--- src/rtl/mem_access_unit.sv ---
// Byte-addressed MIPS load/store front end for a word-wide data memory (big-endian lanes).
// Define MEM_ACCESS_RANGE_CHECK_EN to fault on word indices >= MEM_WORDS instead of wrapping them.
module mem_access_unit #(
    parameter int unsigned MEM_WORDS = 128
) (
    input  logic        clock,
    input  logic        reset_n,
    input  logic        req_valid,
    output logic        req_ready,
    input  logic        req_write,
    input  logic [1:0]  req_size,
    input  logic        req_unsigned,
    input  logic [31:0] req_addr,
    input  logic [31:0] req_wdata,
    output logic        resp_valid,
    output logic [31:0] resp_rdata,
    output logic        resp_fault,
    output logic [31:0] mem_address,
    output logic [31:0] mem_write_data,
    output logic        mem_write_enable,
    output logic        mem_read_enable,
    input  logic [31:0] mem_out
);

    typedef enum logic [1:0] {
        IDLE,
        ACCESS,
        MERGE_WRITE,
        RESP
    } state_t;

    state_t      state_q, state_d;
    logic        wr_q, wr_d;
    logic [1:0]  size_q, size_d;
    logic        uns_q, uns_d;
    logic [31:0] addr_q, addr_d;
    logic [31:0] wdata_q, wdata_d;
    logic [31:0] merged_q, merged_d;
    logic [31:0] rdata_q, rdata_d;
    logic        fault_q, fault_d;

    logic        req_fault;
    logic [31:0] word_idx;
    logic [4:0]  byte_sh;
    logic [4:0]  half_sh;
    logic [7:0]  lane_b;
    logic [15:0] lane_h;
    logic [31:0] load_data;
    logic [31:0] merged_word;

    always_comb begin
        req_fault = 1'b0;
        case (req_size)
            2'b10:   req_fault = 1'b1;
            2'b01:   req_fault = req_addr[0];
            2'b11:   req_fault = (req_addr[1:0] != 2'b00);
            default: req_fault = 1'b0;
        endcase
`ifdef MEM_ACCESS_RANGE_CHECK_EN
        if ({2'b00, req_addr[31:2]} >= MEM_WORDS) begin
            req_fault = 1'b1;
        end
`endif
    end

`ifdef MEM_ACCESS_RANGE_CHECK_EN
    assign word_idx = {2'b00, addr_q[31:2]};
`else
    // Wrap by masking: MEM_WORDS is expected to be a power of two.
    assign word_idx = {2'b00, addr_q[31:2]} & 32'(MEM_WORDS - 1);
`endif

    // Big-endian: byte offset 0 is the most significant lane.
    assign byte_sh = {~addr_q[1:0], 3'b000};
    assign half_sh = {~addr_q[1], 4'b0000};
    assign lane_b  = mem_out[byte_sh +: 8];
    assign lane_h  = mem_out[half_sh +: 16];

    always_comb begin
        case (size_q)
            2'b00:   load_data = uns_q ? {24'h0, lane_b} : {{24{lane_b[7]}}, lane_b};
            2'b01:   load_data = uns_q ? {16'h0, lane_h} : {{16{lane_h[15]}}, lane_h};
            default: load_data = mem_out;
        endcase
        if (size_q == 2'b00) begin
            merged_word = (mem_out & ~(32'h0000_00FF << byte_sh))
                        | ({24'h0, wdata_q[7:0]} << byte_sh);
        end else begin
            merged_word = (mem_out & ~(32'h0000_FFFF << half_sh))
                        | ({16'h0, wdata_q[15:0]} << half_sh);
        end
    end

    always_comb begin
        state_d          = state_q;
        wr_d             = wr_q;
        size_d           = size_q;
        uns_d            = uns_q;
        addr_d           = addr_q;
        wdata_d          = wdata_q;
        merged_d         = merged_q;
        rdata_d          = rdata_q;
        fault_d          = fault_q;
        mem_address      = '0;
        mem_write_data   = '0;
        mem_write_enable = 1'b0;
        mem_read_enable  = 1'b0;

        case (state_q)
            IDLE: begin
                if (req_valid) begin
                    wr_d    = req_write;
                    size_d  = req_size;
                    uns_d   = req_unsigned;
                    addr_d  = req_addr;
                    wdata_d = req_wdata;
                    if (req_fault) begin
                        fault_d = 1'b1;
                        rdata_d = '0;
                        state_d = RESP;
                    end else begin
                        state_d = ACCESS;
                    end
                end
            end
            ACCESS: begin
                mem_address = word_idx;
                if (!wr_q) begin
                    mem_read_enable = 1'b1;
                    rdata_d         = load_data;
                    fault_d         = 1'b0;
                    state_d         = RESP;
                end else if (size_q == 2'b11) begin
                    mem_write_enable = 1'b1;
                    mem_write_data   = wdata_q;
                    rdata_d          = '0;
                    fault_d          = 1'b0;
                    state_d          = RESP;
                end else begin
                    mem_read_enable = 1'b1;
                    merged_d        = merged_word;
                    state_d         = MERGE_WRITE;
                end
            end
            MERGE_WRITE: begin
                mem_address      = word_idx;
                mem_write_enable = 1'b1;
                mem_write_data   = merged_q;
                rdata_d          = '0;
                fault_d          = 1'b0;
                state_d          = RESP;
            end
            RESP: begin
                state_d = IDLE;
            end
            default: begin
                state_d = IDLE;
            end
        endcase

        // Reset held low in ACCESS/MERGE_WRITE must stop the write at the coming edge.
        if (!reset_n) begin
            mem_address      = '0;
            mem_write_data   = '0;
            mem_write_enable = 1'b0;
            mem_read_enable  = 1'b0;
        end
    end

    always_ff @(posedge clock) begin
        if (!reset_n) begin
            state_q  <= IDLE;
            wr_q     <= 1'b0;
            size_q   <= '0;
            uns_q    <= 1'b0;
            addr_q   <= '0;
            wdata_q  <= '0;
            merged_q <= '0;
            rdata_q  <= '0;
            fault_q  <= 1'b0;
        end else begin
            state_q  <= state_d;
            wr_q     <= wr_d;
            size_q   <= size_d;
            uns_q    <= uns_d;
            addr_q   <= addr_d;
            wdata_q  <= wdata_d;
            merged_q <= merged_d;
            rdata_q  <= rdata_d;
            fault_q  <= fault_d;
        end
    end

    assign req_ready  = (state_q == IDLE);
    assign resp_valid = (state_q == RESP);
    assign resp_rdata = rdata_q;
    assign resp_fault = fault_q;

endmodule

--- config.mk ---
export PLATFORM = ihp-sg13g2
export DESIGN_NAME = mem_access_unit
export DESIGN_NICKNAME = d
export VERILOG_FILES = /design/src/rtl/mem_access_unit.sv
export SDC_FILE = /design/constraint.sdc
export NUM_CORES = 1
export LEC_CHECK = 0
export ABC_AREA = 1
export BUFFER_PORTS_ARGS = -buffer_cell sg13g2_buf_2
export CAP_MARGIN = 15
export CORE_AREA = 17 17 225 228
export CTS_BUF_LIST = sg13g2_buf_16
export DETAILED_ROUTE_END_ITERATION = 16
export DIE_AREA = 0 0 242 245
export SLEW_MARGIN = 40
export SYNTH_ARGS = -nofsm -noshare
export SYNTH_HDL_FRONTEND = slang
export SYNTH_SLANG_ARGS = --single-unit
--- constraint.sdc ---
create_clock -name clock -period 1.45 [get_ports clock]
set_input_delay 0.29 -clock clock [delete_from_list [all_inputs] [get_ports clock]]
set_output_delay 0.29 -clock clock [all_outputs]
set_load 0.1 [all_outputs]
-- Yosys cells after proc, flatten, opt, wreduce, memory -nomap -nowiden
Index checks and enable logic that the tools add are counted.
- add/sub/neg operators: 0
- $mul: 0
- div/mod/pow operators: 0
- order comparisons: 0
- eq/ne operators: 11
- shifts and indexed selects: 6
- muxes and demuxes: 34
- bitwise gates (word level): 9
- reduce and logical (&&, ||, !) cells: 8
- operators with widths (kind ; number):
    two-way mux 32 bit ; 11
    one-hot mux 32 bit (2 select lines) ; 2
    one-hot mux 32 bit (3 select lines) ; 1
    bitwise AND 32 bit ; 2
    inverter 32 bit ; 2
    bitwise OR 32 bit ; 2
    indexed part select 32 x 6 -> 16 bit ; 1
    indexed part select 32 x 6 -> 8 bit ; 1
    << shifter 16 x 5 -> 32 bit ; 1
    << shifter 16 x 5 -> 32 bit (first input constant) ; 1
    << shifter 8 x 5 -> 32 bit ; 1
    << shifter 8 x 5 -> 32 bit (first input constant) ; 1
    two-way mux 1 bit ; 13
    equality test 2 bit (second input constant) ; 5
    one-hot mux 2 bit (4 select lines) ; 1
    two-way mux 7 bit ; 1
    equality test 2 x 1 -> 1 bit (second input constant) ; 3
    one-hot mux 1 bit (3 select lines) ; 2
    logical NOT 2 bit ; 2
    two-way mux 2 bit ; 2
    AND reduction 4 bit ; 1
    inequality test 3 bit (second input constant) ; 1
    AND reduction 3 bit ; 1
    nonzero test 3 bit ; 1
    8 further kinds ; 9
- register bits after elaboration: 112
- latch bits: 0
- bits in writable memories: 0
- bits in read-only memories: 0
- input bits: 103
- output and inout bits: 101
- logic and storage cells: 77
- memories kept: 0

-- Depth between registers and ports, before layout
Gate-level depths: netlist (run 1).
- word-level depth: 6
- depth in mapped cells: 12

-- Worst setup path before layout (run 1)
No wires, ideal clock.
- path type: in2out
- from: in reset_n
- to: out mem_read_enable
- arrival: 1538 ps
- data required time: 1160 ps
- slack: -378 ps
- cell stages on the path: 4
- buffers on the path: 2
- cell sequence: buf_1 -> inv_1 -> buf_1 -> nor3_1
- longest elaborated chain between the ends: 1
- RTL lines (item ; line ; source):
    start, declared ; 7 ; input logic reset_n,
    two-way mux 1 bit ; 162 ; if (!reset_n) begin
    end, declared ; 21 ; output logic mem_read_enable,
No other way between the ends.

-- Final worst setup path (run 1)
- from: reg wr_q
- to: out mem_write_data[14]
- longest elaborated chain between the ends: 3
- RTL lines (item ; line ; source):
    start, declared ; 33 ; logic wr_q, wr_d;
    start signal, assigned ; 183 ; wr_q <= wr_d;
    two-way mux 32 bit ; 128 ; if (!wr_q) begin
    one-hot mux 32 bit (2 select lines) ; 109 ; case (state_q)
    two-way mux 32 bit ; 162 ;
    end, declared ; 19 ; output logic [31:0] mem_write_data,
No other way between the ends.

==> results of run 1 <==
worst min-delay path by stage:
stage / to / slack (ns)
floorplan: addr_q[7] / 0.27
global placement: addr_q[7] / 0.29
detailed placement: addr_q[7] / 0.29
CTS: wdata_q[23] / 0.20
global route: wdata_q[28] / 0.21
finish: wdata_q[8] / 0.23
cell usage after synthesis, drive strengths merged:
library cell and instances:
a22oi 57, tiehi 1, mux2 7, buf 101
dfrbpq 112, inv 73, tielo 1, nor2b 1
nor3 5, nand2 131, nor2 60, nand3 19
o21ai 151, a21oi 175
routing by layer:
metal	global-route usage	wire [um]
Metal4	0.00159	1360
Metal2	0.177	17000
Metal5	0.000528	108
Metal3	0.125	15800
worst max-delay path: stages, from the launching register on:
cell	delay (ns)
dfrbpq_2	0.20
inv_4	0.03
nor3_2	0.10
inv_1	0.05
nor2_2	0.12
buf_8	0.12
buf_8	0.07
a22oi_1	0.10
nor2_2	0.13
buf_16	0.12
through the flow:
step           cell area, um2  std cells  worst slack (ns)  power, mW
3_3_place_gp            16400       1221            0.0311       6.65
6_report                17500       1250            -0.102       9.30
3_5_place_dp            16400       1221           0.00691       6.69
5_1_grt                 17500       1250            -0.217       9.63
4_1_cts                 17400       1248            -0.142       9.30
2_1_floorplan           13400       1029            -0.258       6.11
layout by cell type, fill, tap and decap left out:
cell type	instances
a21oi_1	174
a21oi_2	1
a22oi_1	57
buf_1	115
buf_16	59
buf_2	130
buf_4	4
buf_8	14
dfrbpq_1	111
dfrbpq_2	1
inv_1	63
inv_2	7
inv_4	2
inv_8	1
mux2_1	7
nand2_1	130
nand2_2	1
nand3_1	19
nor2_1	14
nor2_2	46
nor2b_2	1
nor3_1	2
nor3_2	3
o21ai_1	151
tiehi	112
tielo	25
state kept, by name, summed over array words and instances, names as in the netlist, 2 cells and up:
register	cells
state_q	2
addr_q	9
merged_q	32
wdata_q	32
resp_rdata	32
size_q	2
area by class of cell:
| class | count | area (um2) | area share |
|---|---|---|---|
| clock buffers | 17 | 771 | 0.0440 |
| multi-input cells | 606 | 5520 | 0.315 |
| repair buffers | 305 | 4310 | 0.246 |
| tie cells | 137 | 994 | 0.0568 |
| flip-flops and latches | 112 | 5490 | 0.313 |
| inverters | 73 | 434 | 0.0248 |
where the power goes:
| group | internal [mW] | switching, mW | total (mW) |
|---|---|---|---|
| Sequential | 4.53 | 0.111 | 4.64 |
| Clock | 1.69 | 0.903 | 2.60 |
| Combinational | 0.619 | 1.45 | 2.07 |
| Total | 6.84 | 2.46 | 9.30 |
logic make-up after synthesis:
| group | share of synthesized area |
|---|---|
| multiplexers | 0.0103 |
| AND/OR/NAND/NOR | 0.134 |
| other | 0.00118 |
| buffers and inverters | 0.119 |
| AO/OA/AOI/OAI | 0.290 |
| flip-flops | 0.445 |
what timing repair did:
item	in CTS	in global routing
resized for setup	32	15
endpoints found under the setup margin	34	73
hold buffers	0	0
setup buffers	12	4
pin swaps	9	20
==> impl_metrics.py, run 1 <==
metrics = {
    "cts": {
        "htreeDepth": 4,
        "cts_buffer_depth": 2,
        "cts_buffers": 17,
        "path_clk_slew_ns": 0.03,
        "clock_sinks": 112,
        "worstSkewPairLatency_ns": 0.22,
        "cts_tree": "done",
        "clockRootBuffer": "buf_16",
    },
    "floorplan": {
        "initial_core_util": 0.286,
        "nWellTaps": 0,
        "rows": 55,
        "die-area_um2": 59300,
        "coreArea_um2": 43100,
        "die_w_um": 242,
        "die-height_um": 245,
        "io_pins": 204,
    },
    "timing": {
        "finClkSkew_ns": 0.00482,
        "fin_crit_ns": 1.55,
        "maxSlewHeadroom": 0.867,
        "finalSetupViolCount": 33,
        "drv_fanout": 1,
        "fin_crit_sh": 1.07,
        "fin_ws_ns": -0.102,
        "maxSlewViolCount": 0,
        "worst_slew_pin_slew_ns": 0.334,
        "fmax_mhz": 644,
        "grt_setup_unrepaired": "yes",
        "hold_slack_ns": 0.233,
        "setup_tns_ns": -2.14,
        "finalHoldViolCount": 0,
    },
    "yosys": {
        "synth.avg_cell_area_um2": 13.8,
        "ys_types": 23,
        "ys_warn_count": 1,
        "ys_seq_elements": 112,
        "netlist_area_um2": 12300,
        "yosys.area.top_type": "dfrbpq_1",
        "netlist.area_leader.share": 0.445,
        "syn_inst": 894,
        "synth_area_leaders": "dfrbpq_1 45%, a21oi_1 13%, o21ai_1 11%",
        "seq_area_frac_synth": 0.445,
    },
    "cells_and_area": {
        "final_layout_size_suffix_gt1_frac": 0.216,
        "syn_to_final_growth_pct": 42.1,
        "nets": 1355,
        "finalCoreUtilization": 0.406,
        "n_fill_cell": 2752,
        "num_antenna_cells": 0,
    },
    "detailed_routing": {
        "drt_iter0_markers": 388,
        "wl_per_cell_um": 27.4,
        "wl_mm": 34.2,
        "drc": 0,
        "vias": 7061,
        "first_pass_iters": 4,
        "drtAntennaViolNets": 0,
        "via_per_inst": 5.65,
    },
    "place": {
        "numPortBuffers": 155,
        "hpwl_mm": 28.5,
        "gp_congestion": 0.511,
    },
    "flow_run": {
        "max_cap_violations": 0,
    },
    "worst_setup_path": {
        "crit_fanout": 5,
        "startpoint_type": "flip-flop",
        "regToRegStartpoint": "size_q[1]",
        "worstPathArrival_ns": 1.26,
        "rr_endpoint": "resp_rdata[23]",
        "critPathKind": "flip-flop to primary output",
        "required_ns": 1.16,
        "cp-end-kind": "primary output",
        "critPathCapture": "mem_write_data[14]",
        "critPathLaunch": "wr_q",
        "r2r_slack_ns": 0.10,
        "rr_worst_depth": 13,
    },
    "run_status": {
        "status": "complete, but fails checks",
        "violations": "max-fanout violations, negative setup slack",
    },
    "hold_path": {
        "hold_depth": 3,
        "min_from": "req_wdata[8]",
        "hold_class": "input pin to flip-flop",
    },
    "power_and_ir_drop": {
        "ir_worst_vdd_uv": 15300,
        "cellPowerDensity_nw_per_um2": 531,
        "p_leak_nw": 1730,
    },
    "grt": {
        "grt_max_degree": 17,
        "grtUsageTotal": 0.0747,
        "antenna_found_initial": 0,
        "grt_pass1_wl_mm": 50.2,
        "grt_pass1_vias": 7028,
        "grt.overflow.total": 0,
    },
}
No activity file was read; power rests on OpenSTA's default activity.
==> run 2, diff against run 1 <==
- CELL_PAD_IN_SITES_DETAIL_PLACEMENT: default -> 0
- CELL_PAD_IN_SITES_GLOBAL_PLACEMENT: default -> 1
- PLACE_DENSITY_LB_ADDON: default -> 0.1
==> run 2 against run 1 <==
The flow still finishes with violations (max-fanout violations, negative setup slack). Maximum frequency is essentially flat. Via count is 4.5% lower. Largest power group unchanged. Setup slack got worse by 0.0015 ns.
==> impl_metrics.py, run 2 (same netlist as run 1, synthesis figures left out) <==
metrics = {
    "cells_and_area": {
        "syn_to_final_growth_pct": 43.7,
        "final_layout_size_suffix_gt1_frac": 0.239,
        "final_design_area_no_fill_um2": 17700,
        "final_cell_mix": "171 x a21oi_1, 151 x o21ai_1, 134 x buf_2, 122 x nand2_1, 112 x tiehi",
        "nets": 1348,
        "mostFrequentLayoutCell": "a21oi_1",
        "num_antenna_cells": 0,
    },
    "cts": {
        "worstSkewPairLatency_ns": 0.23,
        "clock_sinks": 112,
        "cts_buffer_depth": 2,
        "clockRootBuffer": "buf_16",
        "htreeDepth": 4,
        "cts_tree": "done",
        "hold_buffers": 0,
        "cts_buffers": 17,
        "path_clk_slew_ns": 0.03,
    },
    "worst_setup_path": {
        "required_ns": 1.16,
        "regToRegStartpoint": "wr_q",
        "worstPathArrival_ns": 1.26,
        "crit_fanout": 4,
        "cp-end-kind": "primary output",
        "startpoint_type": "flip-flop",
        "critPathKind": "flip-flop to primary output",
        "critPathLaunch": "wr_q",
    },
    "place": {
        "numPortBuffers": 155,
        "hpwl_mm": 29.4,
        "placed_area_um2": 16400,
        "pre_cts_slack_ns": -0.0174,
        "gp_congestion": 0.503,
    },
    "detailed_routing": {
        "vias": 6746,
        "via_per_inst": 5.43,
        "drt-metal2-wl_mm": 17.5,
        "wl_mm": 35.6,
        "drtAntennaViolNets": 0,
        "first_pass_iters": 4,
        "drt_iter0_markers": 371,
        "metal3RoutedLength_mm": 17.2,
        "wl_per_cell_um": 28.6,
        "drc": 0,
        "routed-wl-metal4_um": 841,
    },
    "timing": {
        "worst_slew_pin_slew_ns": 0.332,
        "hold_slack_ns": 0.225,
        "fin_ws_ns": -0.103,
        "setup_tns_ns": -2.53,
        "grt_setup_unrepaired": "yes",
        "maxSlewViolCount": 0,
        "finalSetupViolCount": 42,
        "fin_crit_sh": 1.07,
        "drv_fanout": 1,
        "maxSlewHeadroom": 0.867,
        "fin_crit_ns": 1.55,
        "finClkSkew_ns": 0.0153,
        "fmax_mhz": 644,
        "finalHoldViolCount": 0,
    },
    "power_and_ir_drop": {
        "p_leak_nw": 1710,
        "cellPowerDensity_nw_per_um2": 533,
        "ir_worst_vdd_uv": 15100,
        "finalPower_mw": 9.43,
    },
    "floorplan": {
        "die-height_um": 245,
        "nWellTaps": 0,
        "initial_core_util": 0.286,
        "io_pins": 204,
        "rows": 55,
        "die_w_um": 242,
        "die-area_um2": 59300,
        "coreArea_um2": 43100,
    },
    "grt": {
        "antenna_found_initial": 0,
        "grt_pass1_vias": 7183,
        "grt.overflow.total": 0,
        "grt_pass1_wl_mm": 52.2,
        "grtUsageTotal": 0.0786,
        "grt_max_degree": 17,
    },
    "run_status": {
        "status": "complete, but fails checks",
        "violations": "max-fanout violations, negative setup slack",
    },
    "flow_run": {
        "max_cap_violations": 0,
    },
    "hold_path": {
        "hold_class": "input pin to flip-flop",
        "min_from": "req_wdata[29]",
    },
}
-- run 2: cell type report --
cell class,instances,area (um2)
Sequential cell,112,5490
Multi-Input combinational cell,606,5570
Tie cell,137,994
Inverter,73,437
Timing Repair Buffer,298,4440
Clock buffer,17,771
Fill cell,2774,25400
-- run 2: what timing repair did --
| item | in CTS | in global routing |
|---|---|---|
| pin swaps | 11 | 21 |
| gates resized for setup | 35 | 39 |
| setup endpoints to repair | 35 | 93 |
| setup buffers | 7 | 20 |
-- run 2: where the power goes --
part / switching [mW] / internal (mW) / total (mW)
Sequential: 0.108 / 4.53 / 4.64
Clock: 0.927 / 1.69 / 2.62
Combinational: 1.48 / 0.689 / 2.17
-- run 2: worst max-delay path, stage by stage, from the launching register on --
cell	delay, ns
dfrbpq_2	0.19
inv_2	0.03
nor3_2	0.11
inv_1	0.06
nor2_2	0.12
buf_8	0.12
buf_8	0.07
a22oi_1	0.09
nor2_2	0.13
buf_16	0.12
-- run 2: final timing paths --
path,endpoint,slack [ns],cells past startpoint
max,mem_write_data[8],-0.10,9
min,wdata_q[29],0.22,3
max reg2reg,resp_rdata[26],-0.05,16
min reg2reg,resp_rdata[5],0.30,2
-- run 2: metrics by stage --
step                      cells   util
after global placement     1213  0.381
after CTS                  1237  0.404
after global routing       1243  0.411
final                      1243  0.411
after floorplan            1029      -
after detailed placement   1213  0.381
-- run 2: per-layer routing --
metal / GRT usage / share of wire
Metal2: 0.179 / 0.49
Metal3: 0.138 / 0.48
Metal4: 0.000361 / 0.024
Metal5: 0 / 0
